Note: the PDK is modified. The flow below ran on ASAP7 with modified .lib files, in which the cells' delays, pin capacitances and power were randomly rescaled. The results are therefore not those of the original ASAP7. The other PDK files (.lef, .gds, wire RC) are unchanged.

## src/rtl/grf_pkg.sv

```systemverilog
// Shared definitions for the grf register file: sizes, the zero-register
// constant, the write-trace beat layout and small datapath helpers.
package grf_pkg;

    localparam int NREG = 32;
    localparam int DW   = 32;
    localparam int AW   = 5;

    localparam logic [AW-1:0] REG_ZERO = 5'd0;
    localparam logic [31:0]   CNT_MAX  = 32'hFFFF_FFFF;

    // One retired write as seen on the trace outputs.
    typedef struct packed {
        logic [DW-1:0] pc;
        logic [AW-1:0] addr;
        logic [DW-1:0] data;
    } trace_beat_t;

    // A write only changes architectural state when it targets a real register.
    function automatic logic wr_effective(input logic we, input logic [AW-1:0] a3);
        return we && (a3 != REG_ZERO);
    endfunction

    // Increment that sticks at all-ones instead of wrapping back to zero.
    function automatic logic [31:0] sat_inc(input logic [31:0] cnt);
        logic [31:0] nxt;
        if (cnt == CNT_MAX) begin
            nxt = CNT_MAX;
        end else begin
            nxt = cnt + 32'd1;
        end
        return nxt;
    endfunction

endpackage

```

## src/rtl/grf_read_port.sv

```systemverilog
// One D-stage read port: selects the addressed register, forces index 0 to
// zero, bypasses same-cycle write data and flags reads of unwritten registers.
module grf_read_port
    import grf_pkg::*;
(
    input  logic [AW-1:0]            addr_i,
    input  logic                     use_i,
    input  logic                     we_i,
    input  logic [AW-1:0]            a3_i,
    input  logic [DW-1:0]            wd_i,
    input  logic [NREG-1:0][DW-1:0]  regs_i,
    input  logic [NREG-1:0]          written_i,
    output logic [DW-1:0]            rd_o,
    output logic                     uninit_o
);

    logic w_zero;
    logic w_hit;

    assign w_zero = (addr_i == REG_ZERO);
    // The bypass ignores reset on purpose: reset only blocks the stored update.
    assign w_hit  = we_i && (a3_i == addr_i);

    // Read mux: zero register, then same-cycle write data, then stored value.
    always_comb begin
        rd_o = {DW{1'b0}};
        if (w_zero) begin
            rd_o = {DW{1'b0}};
        end else if (w_hit) begin
            rd_o = wd_i;
        end else begin
            rd_o = regs_i[addr_i];
        end
    end

    // A consumed read is uninitialised unless the register was written
    // earlier or is being written in this very cycle.
    always_comb begin
        uninit_o = 1'b0;
        if (use_i && !w_zero && !written_i[addr_i] && !w_hit) begin
            uninit_o = 1'b1;
        end else begin
            uninit_o = 1'b0;
        end
    end

endmodule

```

## src/rtl/grf_regfile.sv

```systemverilog
// Register file at the end of the write-back path. Holds the architectural
// registers, a written bitmap, a saturating write counter and a one-cycle
// registered write trace; two grf_read_port instances serve the D stage.
module grf_regfile
    import grf_pkg::*;
#(
    // Value the write counter takes on reset; nonzero only for test harnesses
    // that need to reach saturation without billions of writes.
    parameter logic [31:0] P_CNT_RST = 32'h0000_0000
)
(
    input  logic          clk,
    input  logic          reset,
    input  logic          we_i,
    input  logic [AW-1:0] a3_i,
    input  logic [DW-1:0] wd_i,
    input  logic [DW-1:0] pc_w_i,
    input  logic [AW-1:0] a1_i,
    input  logic [AW-1:0] a2_i,
    input  logic          use1_i,
    input  logic          use2_i,
    output logic [DW-1:0] rd1_o,
    output logic [DW-1:0] rd2_o,
    output logic          uninit_rd_o,
    output logic          trace_vld_o,
    output logic [DW-1:0] trace_pc_o,
    output logic [AW-1:0] trace_a_o,
    output logic [DW-1:0] trace_d_o,
    output logic [31:0]   wr_cnt_o
);

    logic [NREG-1:0][DW-1:0] r_regs;
    logic [NREG-1:0]         r_written;
    logic [31:0]             r_wr_cnt;
    logic                    r_trace_vld;
    trace_beat_t             r_trace;

    logic                    w_wr_eff;
    trace_beat_t             w_trace_nxt;
    logic                    w_uninit1;
    logic                    w_uninit2;

    assign w_wr_eff = wr_effective(we_i, a3_i);

    // Register array and written bitmap; index 0 is never stored, and its
    // bitmap bit is set at reset so it never counts as uninitialised.
    always_ff @(posedge clk) begin
        if (reset) begin
            r_regs    <= {(NREG*DW){1'b0}};
            r_written <= {{(NREG-1){1'b0}}, 1'b1};
        end else if (w_wr_eff) begin
            r_regs[a3_i]    <= wd_i;
            r_written[a3_i] <= 1'b1;
        end else begin
            r_regs    <= r_regs;
            r_written <= r_written;
        end
    end

    // Count of effective writes, saturating at all-ones.
    always_ff @(posedge clk) begin
        if (reset) begin
            r_wr_cnt <= P_CNT_RST;
        end else if (w_wr_eff) begin
            r_wr_cnt <= sat_inc(r_wr_cnt);
        end else begin
            r_wr_cnt <= r_wr_cnt;
        end
    end

    // Trace beat for the write being retired; data shows what is really
    // stored, so writes to register 0 report zero.
    always_comb begin
        w_trace_nxt      = '{pc: {DW{1'b0}}, addr: REG_ZERO, data: {DW{1'b0}}};
        w_trace_nxt.pc   = pc_w_i;
        w_trace_nxt.addr = a3_i;
        if (a3_i == REG_ZERO) begin
            w_trace_nxt.data = {DW{1'b0}};
        end else begin
            w_trace_nxt.data = wd_i;
        end
    end

    // Trace valid pulses once per write (including to register 0); fields hold otherwise.
    always_ff @(posedge clk) begin
        if (reset) begin
            r_trace_vld <= 1'b0;
            r_trace     <= '{pc: {DW{1'b0}}, addr: REG_ZERO, data: {DW{1'b0}}};
        end else if (we_i) begin
            r_trace_vld <= 1'b1;
            r_trace     <= w_trace_nxt;
        end else begin
            r_trace_vld <= 1'b0;
            r_trace     <= r_trace;
        end
    end

    grf_read_port u_rp1 (
        .addr_i    (a1_i),
        .use_i     (use1_i),
        .we_i      (we_i),
        .a3_i      (a3_i),
        .wd_i      (wd_i),
        .regs_i    (r_regs),
        .written_i (r_written),
        .rd_o      (rd1_o),
        .uninit_o  (w_uninit1)
    );

    grf_read_port u_rp2 (
        .addr_i    (a2_i),
        .use_i     (use2_i),
        .we_i      (we_i),
        .a3_i      (a3_i),
        .wd_i      (wd_i),
        .regs_i    (r_regs),
        .written_i (r_written),
        .rd_o      (rd2_o),
        .uninit_o  (w_uninit2)
    );

    assign uninit_rd_o = w_uninit1 | w_uninit2;
    assign trace_vld_o = r_trace_vld;
    assign trace_pc_o  = r_trace.pc;
    assign trace_a_o   = r_trace.addr;
    assign trace_d_o   = r_trace.data;
    assign wr_cnt_o    = r_wr_cnt;

endmodule

```

## config.mk

```make
export PLATFORM = asap7
export DESIGN_NAME = grf_regfile
export DESIGN_NICKNAME = d
export VERILOG_FILES = /design/src/rtl/grf_pkg.sv /design/src/rtl/grf_read_port.sv /design/src/rtl/grf_regfile.sv
export SDC_FILE = /design/constraint.sdc
export NUM_CORES = 2
export LEC_CHECK = 0
export BUFFER_PORTS_ARGS = -buffer_cell BUFx4_ASAP7_75t_R
export CORE_MARGIN = 3
export CORE_UTILIZATION = 40
export CORNER = TC
export CTS_BUF_LIST = BUFx16f_ASAP7_75t_R
export CTS_CLUSTER_SIZE = 40
export DETAILED_ROUTE_END_ITERATION = 10
export GPL_TIMING_DRIVEN = 0
export PLACE_DENSITY_LB_ADDON = 0.25
export SYNTH_ARGS = -nofsm -noshare
export SYNTH_HDL_FRONTEND = slang
export SYNTH_HIERARCHICAL = 1
export SYNTH_MINIMUM_KEEP_SIZE = 0
export SYNTH_SLANG_ARGS = --single-unit
export TC_NLDM_LIB_FILES = /design/modified/asap7sc7p5t_AO_RVT_TT_nldm_211120.lib /design/modified/asap7sc7p5t_INVBUF_RVT_TT_nldm_220122.lib /design/modified/asap7sc7p5t_OA_RVT_TT_nldm_211120.lib /design/modified/asap7sc7p5t_SIMPLE_RVT_TT_nldm_211120.lib /design/modified/asap7sc7p5t_SEQ_RVT_TT_nldm_220123.lib
```

## constraint.sdc

```tcl
# times in ps, capacitances in fF
create_clock -name clk -period 877 [get_ports clk]
set_input_delay 175.4 -clock clk [delete_from_list [all_inputs] [get_ports clk]]
set_output_delay 175.4 -clock clk [all_outputs]
set_load 10 [all_outputs]
```

## asap7_excerpts/config.mk

```make
# Some lines of asap7/config.mk
# A value set with ?= is a default, which the design's own settings replace.
export DONT_USE_CELLS          = *x1p*_ASAP7* *xp*_ASAP7*
export DONT_USE_CELLS          += SDF* ICG*
export IO_PLACER_H             ?= M4
export IO_PLACER_V             ?= M5
export MIN_ROUTING_LAYER       ?= M2
export MIN_CLK_ROUTING_LAYER   ?= M4
export MAX_ROUTING_LAYER       ?= M7
```

## asap7_excerpts/tech.lef

```lef
# Some lines of asap7/lef/asap7_tech_1x_201209.lef
LAYER M1
  TYPE ROUTING ;
  DIRECTION VERTICAL ;
  PITCH 0.036 ;
  WIDTH 0.018 ;
END M1
LAYER M2
  TYPE ROUTING ;
  DIRECTION HORIZONTAL ;
  WIDTH 0.018 ;
  PITCH 0.045 0.036 ;
END M2
LAYER M3
  TYPE ROUTING ;
  DIRECTION VERTICAL ;
  PITCH 0.036 ;
  WIDTH 0.018 ;
END M3
LAYER M4
  TYPE ROUTING ;
  DIRECTION HORIZONTAL ;
  PITCH 0.048 ;
  WIDTH 0.024 ;
END M4
LAYER M5
  TYPE ROUTING ;
  DIRECTION VERTICAL ;
  PITCH 0.048 ;
  WIDTH 0.024 ;
END M5
LAYER M6
  TYPE ROUTING ;
  DIRECTION HORIZONTAL ;
  PITCH 0.064 ;
  WIDTH 0.032 ;
END M6
LAYER M7
  TYPE ROUTING ;
  DIRECTION VERTICAL ;
  PITCH 0.064 ;
  WIDTH 0.032 ;
  TYPE ROUTING ;
  DIRECTION VERTICAL ;
END M7
# Some lines of asap7/lef/asap7sc7p5t_28_R_1x_220121a.lef
SITE asap7sc7p5t
  CLASS CORE ;
  SIZE 0.054 BY 0.270 ;
END asap7sc7p5t
```

## asap7_excerpts/setRC.tcl

```tcl
# Some lines of asap7/setRC.tcl
# Resistance in kohm and capacitance in fF, per um of wire. Final timing uses extracted values instead.
set_layer_rc -layer M2 -resistance 4.62311E-02 -capacitance 1.84542E-01
set_layer_rc -layer M3 -resistance 3.63251E-02 -capacitance 1.53955E-01
set_layer_rc -layer M4 -resistance 2.03083E-02 -capacitance 1.89434E-01
set_layer_rc -layer M5 -resistance 1.93005E-02 -capacitance 1.71593E-01
set_layer_rc -layer M6 -resistance 1.18619E-02 -capacitance 1.76146E-01
set_layer_rc -layer M7 -resistance 1.25311E-02 -capacitance 1.47030E-01
set_wire_rc -signal -resistance 3.23151E-02 -capacitance 1.73323E-01
set_wire_rc -clock -resistance 5.13971E-02 -capacitance 1.44549E-01
```

## asap7_excerpts/modified/cells.lib

```liberty
/* Modified .lib (not the original ASAP7 values) */
/* Excerpt of the modified library that the flow read. It holds, for a selection of cell families,
   the type with the most total area after synthesis. It also covers part of the worst setup path
   after layout. Delay tables are given for some arcs of that path, cut to the rows and columns near
   its slews and loads. Where several tables fit an arc's edges, the slowest sets its delay; tables
   that set no delay on this path are left out. The other tables are samples, cut to their first
   index points. All files have the units and conditions of the first. Other cells, attributes and
   tables are omitted. */
/* /design/modified/asap7sc7p5t_AO_RVT_TT_nldm_211120.lib (modified) */
library (asap7sc7p5t_AO_RVT_TT_nldm_211120) {
  delay_model : table_lookup;
  capacitive_load_unit (1,ff);
  leakage_power_unit : "1pW";
  time_unit : "1ps";
  voltage_unit : "1V";
  input_threshold_pct_fall : 50;
  input_threshold_pct_rise : 50;
  nom_voltage : 0.7;
  output_threshold_pct_fall : 50;
  output_threshold_pct_rise : 50;
  slew_lower_threshold_pct_fall : 10;
  slew_lower_threshold_pct_rise : 10;
  slew_upper_threshold_pct_fall : 90;
  slew_upper_threshold_pct_rise : 90;
  lu_table_template (delay_template_7x7_x1) {
    variable_1 : input_net_transition;
    variable_2 : total_output_net_capacitance;
  }
  power_lut_template (power_template_7x7_x1) {
    variable_1 : input_transition_time;
    variable_2 : total_output_net_capacitance;
  }
  cell (AO21x1_ASAP7_75t_R) {
    area : 0.08748;
    leakage_power () {
      value : 236.599;
    }
    pin (Y) {
      direction : output;
      function : "(A1 * A2) + (B)";
      internal_power () {
        related_pin : "B";
        when : "(!A1 * !A2)";
        rise_power (power_template_7x7_x1) {
          index_1 ("5, 10, 20");
          index_2 ("0.72, 1.44");
          values ( \
            "0.105115, 0.109331", \
            "0.100788, 0.104766", \
            "0.0965494, 0.0999021" \
          );
        }
      }
    }
    pin (A1) {
      direction : input;
      capacitance : 0.417019;
    }
    pin (A2) {
      direction : input;
      capacitance : 0.427515;
    }
    pin (B) {
      direction : input;
      capacitance : 0.428053;
    }
  }
  cell (AO22x1_ASAP7_75t_R) {
    area : 0.13122;
    pin (Y) {
      direction : output;
      function : "(A1 * A2) + (B1 * B2)";
      timing () {
        related_pin : "B2";
        timing_sense : positive_unate;
        timing_type : combinational;
        when : "(!A1 * A2 * B1)";
        cell_fall (delay_template_7x7_x1) {
          index_1 ("10, 20");
          index_2 ("5.76, 11.52");
          values ( \
            "41.0398, 58.7031", \
            "43.9656, 61.5771" \
          );
        }
      }
    }
    pin (A1) {
      direction : input;
      capacitance : 0.279965;
    }
    pin (A2) {
      direction : input;
      capacitance : 0.306432;
    }
    pin (B1) {
      direction : input;
      capacitance : 0.297699;
    }
    pin (B2) {
      direction : input;
      capacitance : 0.317581;
    }
  }
}
/* /design/modified/asap7sc7p5t_INVBUF_RVT_TT_nldm_220122.lib (modified) */
library (asap7sc7p5t_INVBUF_RVT_TT_nldm_211120) {
  lu_table_template (delay_template_7x7_x1) {
    variable_1 : input_net_transition;
    variable_2 : total_output_net_capacitance;
  }
  cell (BUFx2_ASAP7_75t_R) {
    area : 0.0729;
    leakage_power () {
      value : 240.11;
    }
    pin (Y) {
      direction : output;
      function : "A";
      timing () {
        related_pin : "A";
        timing_sense : positive_unate;
        timing_type : combinational;
        cell_fall (delay_template_7x7_x1) {
          index_1 ("40, 80");
          index_2 ("1.44, 2.88");
          values ( \
            "38.4446, 42.4454", \
            "49.7213, 54.0318" \
          );
        }
      }
    }
    pin (A) {
      direction : input;
      capacitance : 0.400709;
    }
  }
  cell (INVx1_ASAP7_75t_R) {
    area : 0.04374;
    leakage_power () {
      value : 103.341;
    }
    pin (Y) {
      direction : output;
      function : "!A";
      timing () {
        related_pin : "A";
        timing_sense : negative_unate;
        timing_type : combinational;
        cell_rise (delay_template_7x7_x1) {
          index_1 ("5, 10");
          index_2 ("0.72, 1.44");
          values ( \
            "7.04529, 10.0381", \
            "8.87335, 11.8482" \
          );
        }
      }
    }
    pin (A) {
      direction : input;
      capacitance : 0.471145;
    }
  }
}
/* /design/modified/asap7sc7p5t_OA_RVT_TT_nldm_211120.lib (modified) */
library (asap7sc7p5t_OA_RVT_TT_nldm_211120) {
  lu_table_template (delay_template_7x7_x1) {
    variable_1 : input_net_transition;
    variable_2 : total_output_net_capacitance;
  }
  power_lut_template (power_template_7x7_x1) {
    variable_1 : input_transition_time;
    variable_2 : total_output_net_capacitance;
  }
  cell (OA211x2_ASAP7_75t_R) {
    area : 0.11664;
    leakage_power () {
      value : 399.284;
    }
    pin (Y) {
      direction : output;
      function : "(A1 * B * C) + (A2 * B * C)";
      internal_power () {
        related_pin : "C";
        when : "(!A1 * A2 * B)";
        rise_power (power_template_7x7_x1) {
          index_1 ("5, 10, 20");
          index_2 ("1.44, 2.88, 5.76");
          values ( \
            "0.328412, 0.339199, 0.352982", \
            "0.324972, 0.336002, 0.350732", \
            "0.322522, 0.332707, 0.34655" \
          );
        }
      }
    }
    pin (A1) {
      direction : input;
      capacitance : 0.380712;
    }
    pin (A2) {
      direction : input;
      capacitance : 0.403188;
    }
    pin (B) {
      direction : input;
      capacitance : 0.307173;
    }
    pin (C) {
      direction : input;
      capacitance : 0.315474;
    }
  }
  cell (OA33x2_ASAP7_75t_R) {
    area : 0.1458;
    pin (Y) {
      direction : output;
      function : "(A1 * B1) + (A1 * B2) + (A1 * B3) + (A2 * B1) + (A2 * B2) + (A2 * B3) + (A3 * B1) + (A3 * B2) + (A3 * B3)";
      timing () {
        related_pin : "B1";
        timing_sense : positive_unate;
        timing_type : combinational;
        when : "(A1 * !A2 * !A3 * !B2 * !B3)";
        cell_fall (delay_template_7x7_x1) {
          index_1 ("20, 40, 80");
          index_2 ("1.44, 2.88, 5.76");
          values ( \
            "32.5981, 36.3914, 42.2755", \
            "35.558, 39.3432, 45.2263", \
            "40.6798, 44.5885, 50.6171" \
          );
        }
      }
    }
    pin (A1) {
      direction : input;
      capacitance : 0.402287;
    }
    pin (A2) {
      direction : input;
      capacitance : 0.378947;
    }
    pin (A3) {
      direction : input;
      capacitance : 0.429344;
    }
    pin (B1) {
      direction : input;
      capacitance : 0.428112;
    }
    pin (B2) {
      direction : input;
      capacitance : 0.412992;
    }
    pin (B3) {
      direction : input;
      capacitance : 0.456353;
    }
  }
}
/* /design/modified/asap7sc7p5t_SIMPLE_RVT_TT_nldm_211120.lib (modified) */
library (asap7sc7p5t_SIMPLE_RVT_TT_nldm_211120) {
  lu_table_template (delay_template_7x7_x1) {
    variable_1 : input_net_transition;
    variable_2 : total_output_net_capacitance;
  }
  cell (AND2x2_ASAP7_75t_R) {
    area : 0.08748;
    leakage_power () {
      value : 251.64;
    }
    pin (Y) {
      direction : output;
      function : "(A * B)";
      timing () {
        related_pin : "A";
        timing_sense : positive_unate;
        timing_type : combinational;
        cell_rise (delay_template_7x7_x1) {
          index_1 ("5, 10, 20");
          index_2 ("1.44, 2.88, 5.76");
          values ( \
            "19.2292, 22.775, 28.9356", \
            "20.4278, 23.963, 30.1472", \
            "22.7123, 26.2414, 32.4099" \
          );
        }
      }
    }
    pin (A) {
      direction : input;
      capacitance : 0.44466;
    }
    pin (B) {
      direction : input;
      capacitance : 0.484216;
    }
  }
  cell (NAND2x1_ASAP7_75t_R) {
    area : 0.08748;
    leakage_power () {
      value : 146.889;
    }
    pin (Y) {
      direction : output;
      function : "(!A) + (!B)";
      timing () {
        related_pin : "A";
        timing_sense : negative_unate;
        timing_type : combinational;
        cell_rise (delay_template_7x7_x1) {
          index_1 ("5, 10");
          index_2 ("0.72, 1.44");
          values ( \
            "8.71676, 11.2067", \
            "10.1577, 12.7294" \
          );
        }
      }
    }
    pin (A) {
      direction : input;
      capacitance : 0.693128;
    }
    pin (B) {
      direction : input;
      capacitance : 0.693232;
    }
  }
  cell (NOR3x1_ASAP7_75t_R) {
    area : 0.16038;
    leakage_power () {
      value : 137.718;
    }
    pin (Y) {
      direction : output;
      function : "(!A * !B * !C)";
      timing () {
        related_pin : "C";
        timing_sense : negative_unate;
        timing_type : combinational;
        cell_fall (delay_template_7x7_x1) {
          index_1 ("20, 40");
          index_2 ("0.72, 1.44");
          values ( \
            "13.4896, 15.5825", \
            "18.1831, 20.7522" \
          );
        }
      }
    }
    pin (A) {
      direction : input;
      capacitance : 1.38163;
    }
    pin (B) {
      direction : input;
      capacitance : 1.34212;
    }
    pin (C) {
      direction : input;
      capacitance : 1.29696;
    }
  }
  cell (OR2x2_ASAP7_75t_R) {
    area : 0.08748;
    leakage_power () {
      value : 237.294;
    }
    pin (Y) {
      direction : output;
      function : "(A) + (B)";
      timing () {
        related_pin : "A";
        timing_sense : positive_unate;
        timing_type : combinational;
        cell_rise (delay_template_7x7_x1) {
          index_1 ("5, 10");
          index_2 ("1.44, 2.88");
          values ( \
            "14.3914, 17.0155", \
            "15.7636, 18.4002" \
          );
        }
      }
    }
    pin (A) {
      direction : input;
      capacitance : 0.369903;
    }
    pin (B) {
      direction : input;
      capacitance : 0.380158;
    }
  }
  cell (TIELOx1_ASAP7_75t_R) {
    area : 0.04374;
    leakage_power () {
      value : 2.53305;
    }
    pin (L) {
      direction : output;
      function : "0";
    }
  }
  cell (XNOR2x2_ASAP7_75t_R) {
    area : 0.16038;
    leakage_power () {
      value : 352.44;
    }
    pin (Y) {
      direction : output;
      function : "(A * B) + (!A * !B)";
      timing () {
        related_pin : "A";
        timing_sense : positive_unate;
        timing_type : combinational;
        when : "B";
        cell_rise (delay_template_7x7_x1) {
          index_1 ("5, 10");
          index_2 ("1.44, 2.88");
          values ( \
            "28.377, 33.166", \
            "29.8732, 34.6616" \
          );
        }
      }
    }
    pin (A) {
      direction : input;
      capacitance : 0.894843;
    }
    pin (B) {
      direction : input;
      capacitance : 0.86512;
    }
  }
}
/* /design/modified/asap7sc7p5t_SEQ_RVT_TT_nldm_220123.lib (modified) */
library (asap7sc7p5t_SEQ_RVT_TT_nldm_220123) {
  lu_table_template (delay_template_7x7) {
    variable_1 : input_net_transition;
    variable_2 : total_output_net_capacitance;
  }
  power_lut_template (passive_power_template_7x1) {
    variable_1 : input_transition_time;
  }
  cell (DFFHQNx1_ASAP7_75t_R) {
    area : 0.2916;
    leakage_power () {
      value : 505.421;
    }
    pin (QN) {
      direction : output;
      function : "IQN";
      timing () {
        related_pin : "CLK";
        timing_sense : non_unate;
        timing_type : rising_edge;
        cell_rise (delay_template_7x7) {
          index_1 ("5, 10, 20");
          index_2 ("0.72, 1.44, 2.88");
          values ( \
            "51.5742, 56.9344, 65.6644", \
            "53.4724, 58.8387, 67.5706", \
            "57.0566, 62.4243, 71.1553" \
          );
        }
      }
    }
    pin (CLK) {
      direction : input;
      capacitance : 0.484231;
      internal_power () {
        when : "(!D * !QN)";
        fall_power (passive_power_template_7x1) {
          index_1 ("5, 10, 20");
          values ( \
            "0.694343, 0.69019, 0.683052" \
          );
        }
      }
    }
    pin (D) {
      direction : input;
      capacitance : 0.569998;
    }
    ff (IQN,IQNN) {
      clocked_on : "CLK";
      next_state : "!D";
    }
  }
}
```

# results with the modified .lib
Cells and area after synthesis, for the excerpt's cell types

Cells by type:

| cell type                     | count  | area of all instances (sq um) |
|---|---|---|
| DFFHQNx1                      | 1,126  | 328.342 |
| OA211x2                       | 1,532  | 178.692 |
| AO21x1                        | 1,343  | 117.486 |
| BUFx2                         | 1,265  | 92.218 |
| NAND2x1                       | 929    | 81.269 |
| INVx1                         | 1,524  | 66.660 |
| AND2x2                        | 494    | 43.215 |
| OR2x2                         | 129    | 11.285 |
| NOR3x1                        | 62     | 9.944 |
| OA33x2                        | 53     | 7.727 |
| AO22x1                        | 51     | 6.692 |
| XNOR2x2                       | 17     | 2.726 |
| TIELOx1                       | 1      | 0.044 |
| types not in the excerpt (34) | 1,535  | 166.008 |
| all cells                     | 10,061 | 1,112.308 |

Slew, load and delay along the final worst setup path

With extracted wires. A load is pins plus wire; the timer also models wire resistance, so a delay can differ from the table's value at that load.

Kind: input -> output
Input arrival: 175.4 ps

Arcs:

| cell type | timing arc | transitions  | wire delay to the input (ps) | input slew (ps) | output load (fF) | cell delay (ps) |
|---|---|---|---|---|---|---|
| BUFx4     | A to Y     | fall to fall | 0.1                          | 0.4             | 2.18             | 30.2 |
| BUFx6f    | A to Y     | fall to fall | 0.2                          | 15.0            | 11.93            | 28.8 |
| BUFx6f    | A to Y     | fall to fall | 7.8                          | 35.3            | 7.57             | 36.9 |
| NOR2x1    | A to Y     | fall to rise | 0.3                          | 18.8            | 13.52            | 48.6 |
| BUFx2     | A to Y     | rise to rise | 1.8                          | 103.6           | 16.63            | 84.3 |
| AO33x2    | B3 to Y    | rise to rise | 10.0                         | 109.5           | 3.15             | 45.3 |
| NOR3x1    | C to Y     | rise to fall | 0.8                          | 24.1            | 1.30             | 16.2 |
| OA33x2    | B1 to Y    | fall to fall | 0.2                          | 22.0            | 0.52             | 30.5 |
| AO22x1    | B2 to Y    | fall to fall | 0.0                          | 11.0            | 6.15             | 41.1 |
| BUFx2     | A to Y     | fall to fall | 3.2                          | 47.8            | 0.68             | 38.5 |
| BUFx4     | A to Y     | fall to fall | 0.1                          | 10.9            | 10.36            | 45.8 |

Arrival: 647.4 ps
Required time: 701.6 ps
Setup slack: 54.2 ps

# results with the modified .lib
==> flow_metrics.env <==
export IMPL_status="complete, no violations"
export IMPL_grt_max_degree=20
export IMPL_num_fill_cells=14400
export IMPL_drt_total_wl_um=55300
export IMPL_placed_area_um2=1160
export IMPL_crit_chain="BUFx4 > BUFx6f > BUFx6f > NOR2x1 > BUFx2 > AO33x2 > NOR3x1 > OA33x2 > AO22x1 > BUFx2 > BUFx4"
export IMPL_critPathRequiredTime_ps=702
export IMPL_maxSlewHeadroom_pct=52.1
export IMPL_fp_dieH_um=58.7
export IMPL_clockRootBuffer="BUFx16f"
export IMPL_die_area_um2=3450
export IMPL_peakVddDrop_v=0.00266
export IMPL_drv_cap=0
export IMPL_num_vias=105000
export IMPL_num_io_pins=251
export IMPL_multi_input_area_um2=553
export IMPL_final_common_cell="INVx1"
export IMPL_fin_setup_tns_ps=0
export IMPL_slowest_stage="BUFx2"
export IMPL_clock_path_buffers=3
export IMPL_post_route_period_util_pct=93.8
export IMPL_netlist_area_um2=1110
export IMPL_drive_gt1_share_pct=45.9
export IMPL_whs_ps=51.6
export IMPL_initial_core_util_pct=40.3
export IMPL_rows=194
export IMPL_layout_common_cells="INVx1 (1,534), OA211x2 (1,532), AO21x1 (1,343)"
export IMPL_synth_seq_cells=1126
export IMPL_setup_viol=0
export IMPL_antenna_left=0
export IMPL_power_leakage_uw=2.58
export IMPL_switching_share_pct=23.4
export IMPL_cts_tree="done"
export IMPL_power_frac_clock_pct=42.0
export IMPL_seq_power_share_pct=39.3
export IMPL_ctsHtreeMaxLevel=3
export IMPL_cts_setup_buffers=0
export IMPL_postCtsResizedCells=0
export IMPL_numCtsBuffers=85
export IMPL_via_per_inst=9.48
export IMPL_critPathBufInv=6
export IMPL_grt_overflow=0
export IMPL_clock_sinks=1126
export IMPL_postCtsHoldBufs=0
export IMPL_slew_violations=0
export IMPL_stdcell_area_um2=1190
export IMPL_grt_pass1_vias=84000
export IMPL_clk_pin_slew_ps=18
export IMPL_die_x_um=58.7
export IMPL_antenna_cells=0
export IMPL_fmax_mhz=1220
export IMPL_register_area_um2=328
export IMPL_syn_inst=10100
export IMPL_clk_latency_ps=127
export IMPL_drc=0
export IMPL_startpoint_type="input pin"
export IMPL_power_density_nw_per_um2=4010
export IMPL_p_int_uw=3670
export IMPL_seq_area_frac_synth_pct=29.5
export IMPL_pwr_share_comb_pct=18.7
export IMPL_p_switching_uw=1120
export IMPL_dr_pass1_iters=5
export IMPL_hold_class="reg -> reg"
export IMPL_yosysWarnings=34
export IMPL_grt_pass1_wl_um=69600
export IMPL_critPathMaxStageDelay_ps=84
export IMPL_drt_initial_drc_count=3344
export IMPL_finalHoldViolations=0
export IMPL_tightestPinTransition_ps=153
export IMPL_fin_crit_ps=823
export IMPL_rsz0062_at_grt="false"
export IMPL_fin_skew_ps=14.9
export IMPL_async_flop_share_pct=0
export IMPL_fin_cells=11100
export IMPL_dp_hpwl_um=43800
export IMPL_yosysUniqueCellTypes=47
export IMPL_path_max_fanout=10
export IMPL_ys_flop_type="DFFHQNx1"
export IMPL_dp_cells=10900
export IMPL_cp_end_kind="output pin"
export IMPL_fin_util_pct=43.3
export IMPL_coreArea_um2=2760
export IMPL_syn_avg_cell_area_um2=0.111
export IMPL_port_buffers=241
export IMPL_arrival_ps=647
export IMPL_gp_congestion=0.821
export IMPL_worstSetupPathType="in -> out"
export IMPL_groute_usage_overall_pct=18.0
export IMPL_cp_top_family="buffers and inverters"
export IMPL_syn2layout_area_growth_pct=7.36
export IMPL_route_detailed_wl_per_inst_um=4.98
export IMPL_fin_nets=10500
cell usage after synthesis (73+ instances only):
cell / n / share of area (%)
OA211x2: 1532 / 16
INVx1: 1524 / 6.0
AO21x1: 1343 / 11
BUFx2: 1265 / 8.3
DFFHQNx1: 1126 / 30
NAND2x1: 929 / 7.3
BUFx3: 689 / 5.4
AND2x2: 494 / 3.9
OR2x2: 129 / 1.0
OR3x1: 119 / 0.94
AO33x2: 99 / 1.3
AOI21x1: 75 / 0.79
OR4x1: 73 / 0.67
cell type report:
| class | instances | share of cell area, % |
|---|---|---|
| multi-input cells | 5367 | 46.3 |
| well taps | 584 | 1.43 |
| tie cells | 64 | 0.234 |
| flip-flops and latches | 1126 | 27.5 |
| inverters | 1535 | 5.64 |
| plain buffers | 2032 | 13.7 |
| clock buffers | 85 | 2.28 |
| clock inverters | 74 | 0.856 |
| repair buffers | 241 | 2.06 |
worst paths after layout:
path | startpoint | cells past startpoint | endpoint | slack [ps]
worst min-delay path | r_written[0] | 1 | r_written[0] | 52
worst max register to register | wr_cnt_o[6] | 8 | wr_cnt_o[7] | 574
worst min register to register | r_written[0] | 1 | r_written[0] | 52
worst max-delay path | a2_i[1] | 11 | rd2_o[30] | 54
per-layer routing:
layer / wire, um / track usage, %
M5: 5740 / 11.2
M3: 22000 / 30.8
M4: 11500 / 14.1
M2: 14700 / 32.1
M6: 836 / 1.61
M7: 443 / 1.14
logic make-up after synthesis:
group           synth area share (%)
flops                           29.5
simple gates                    15.6
buf+inv                         20.7
other cells                  0.00393
xor+xnor                       0.319
compound gates                  33.9
power by group through the flow:
stage / registers (uW) / clock network [uW] / logic (uW)
2_1_floorplan: 1950 / 0 / 592
3_3_place_gp: 1950 / 0 / 857
3_5_place_dp: 1950 / 0 / 859
4_1_cts: 1890 / 2000 / 861
5_1_grt: 1880 / 2050 / 887
6_report: 1880 / 2010 / 896
stage by stage:
stage	total power, uW	worst slack [ps]
4_1_cts	4750	84.6
3_3_place_gp	2810	90.5
6_report	4790	54.2
5_1_grt	4820	73.5
3_5_place_dp	2810	85.1
2_1_floorplan	2540	241
worst reg2reg max path: stages, from the launching register on:
cell	delay [ps]
DFFHQNx1	59
BUFx6f	31
OR4x1	35
OR4x1	43
OR3x1	28
BUFx6f	27
OR2x2	22
BUFx12f	24
AOI21x1	18
state kept, by name, indices dropped and copies added (netlist names):
signal       count
r_written       32
trace_d_o       32
trace_vld_o      1
trace_pc_o      32
r_regs         992
wr_cnt_o        32
trace_a_o        5
Power figures use the tool's default switching activity.
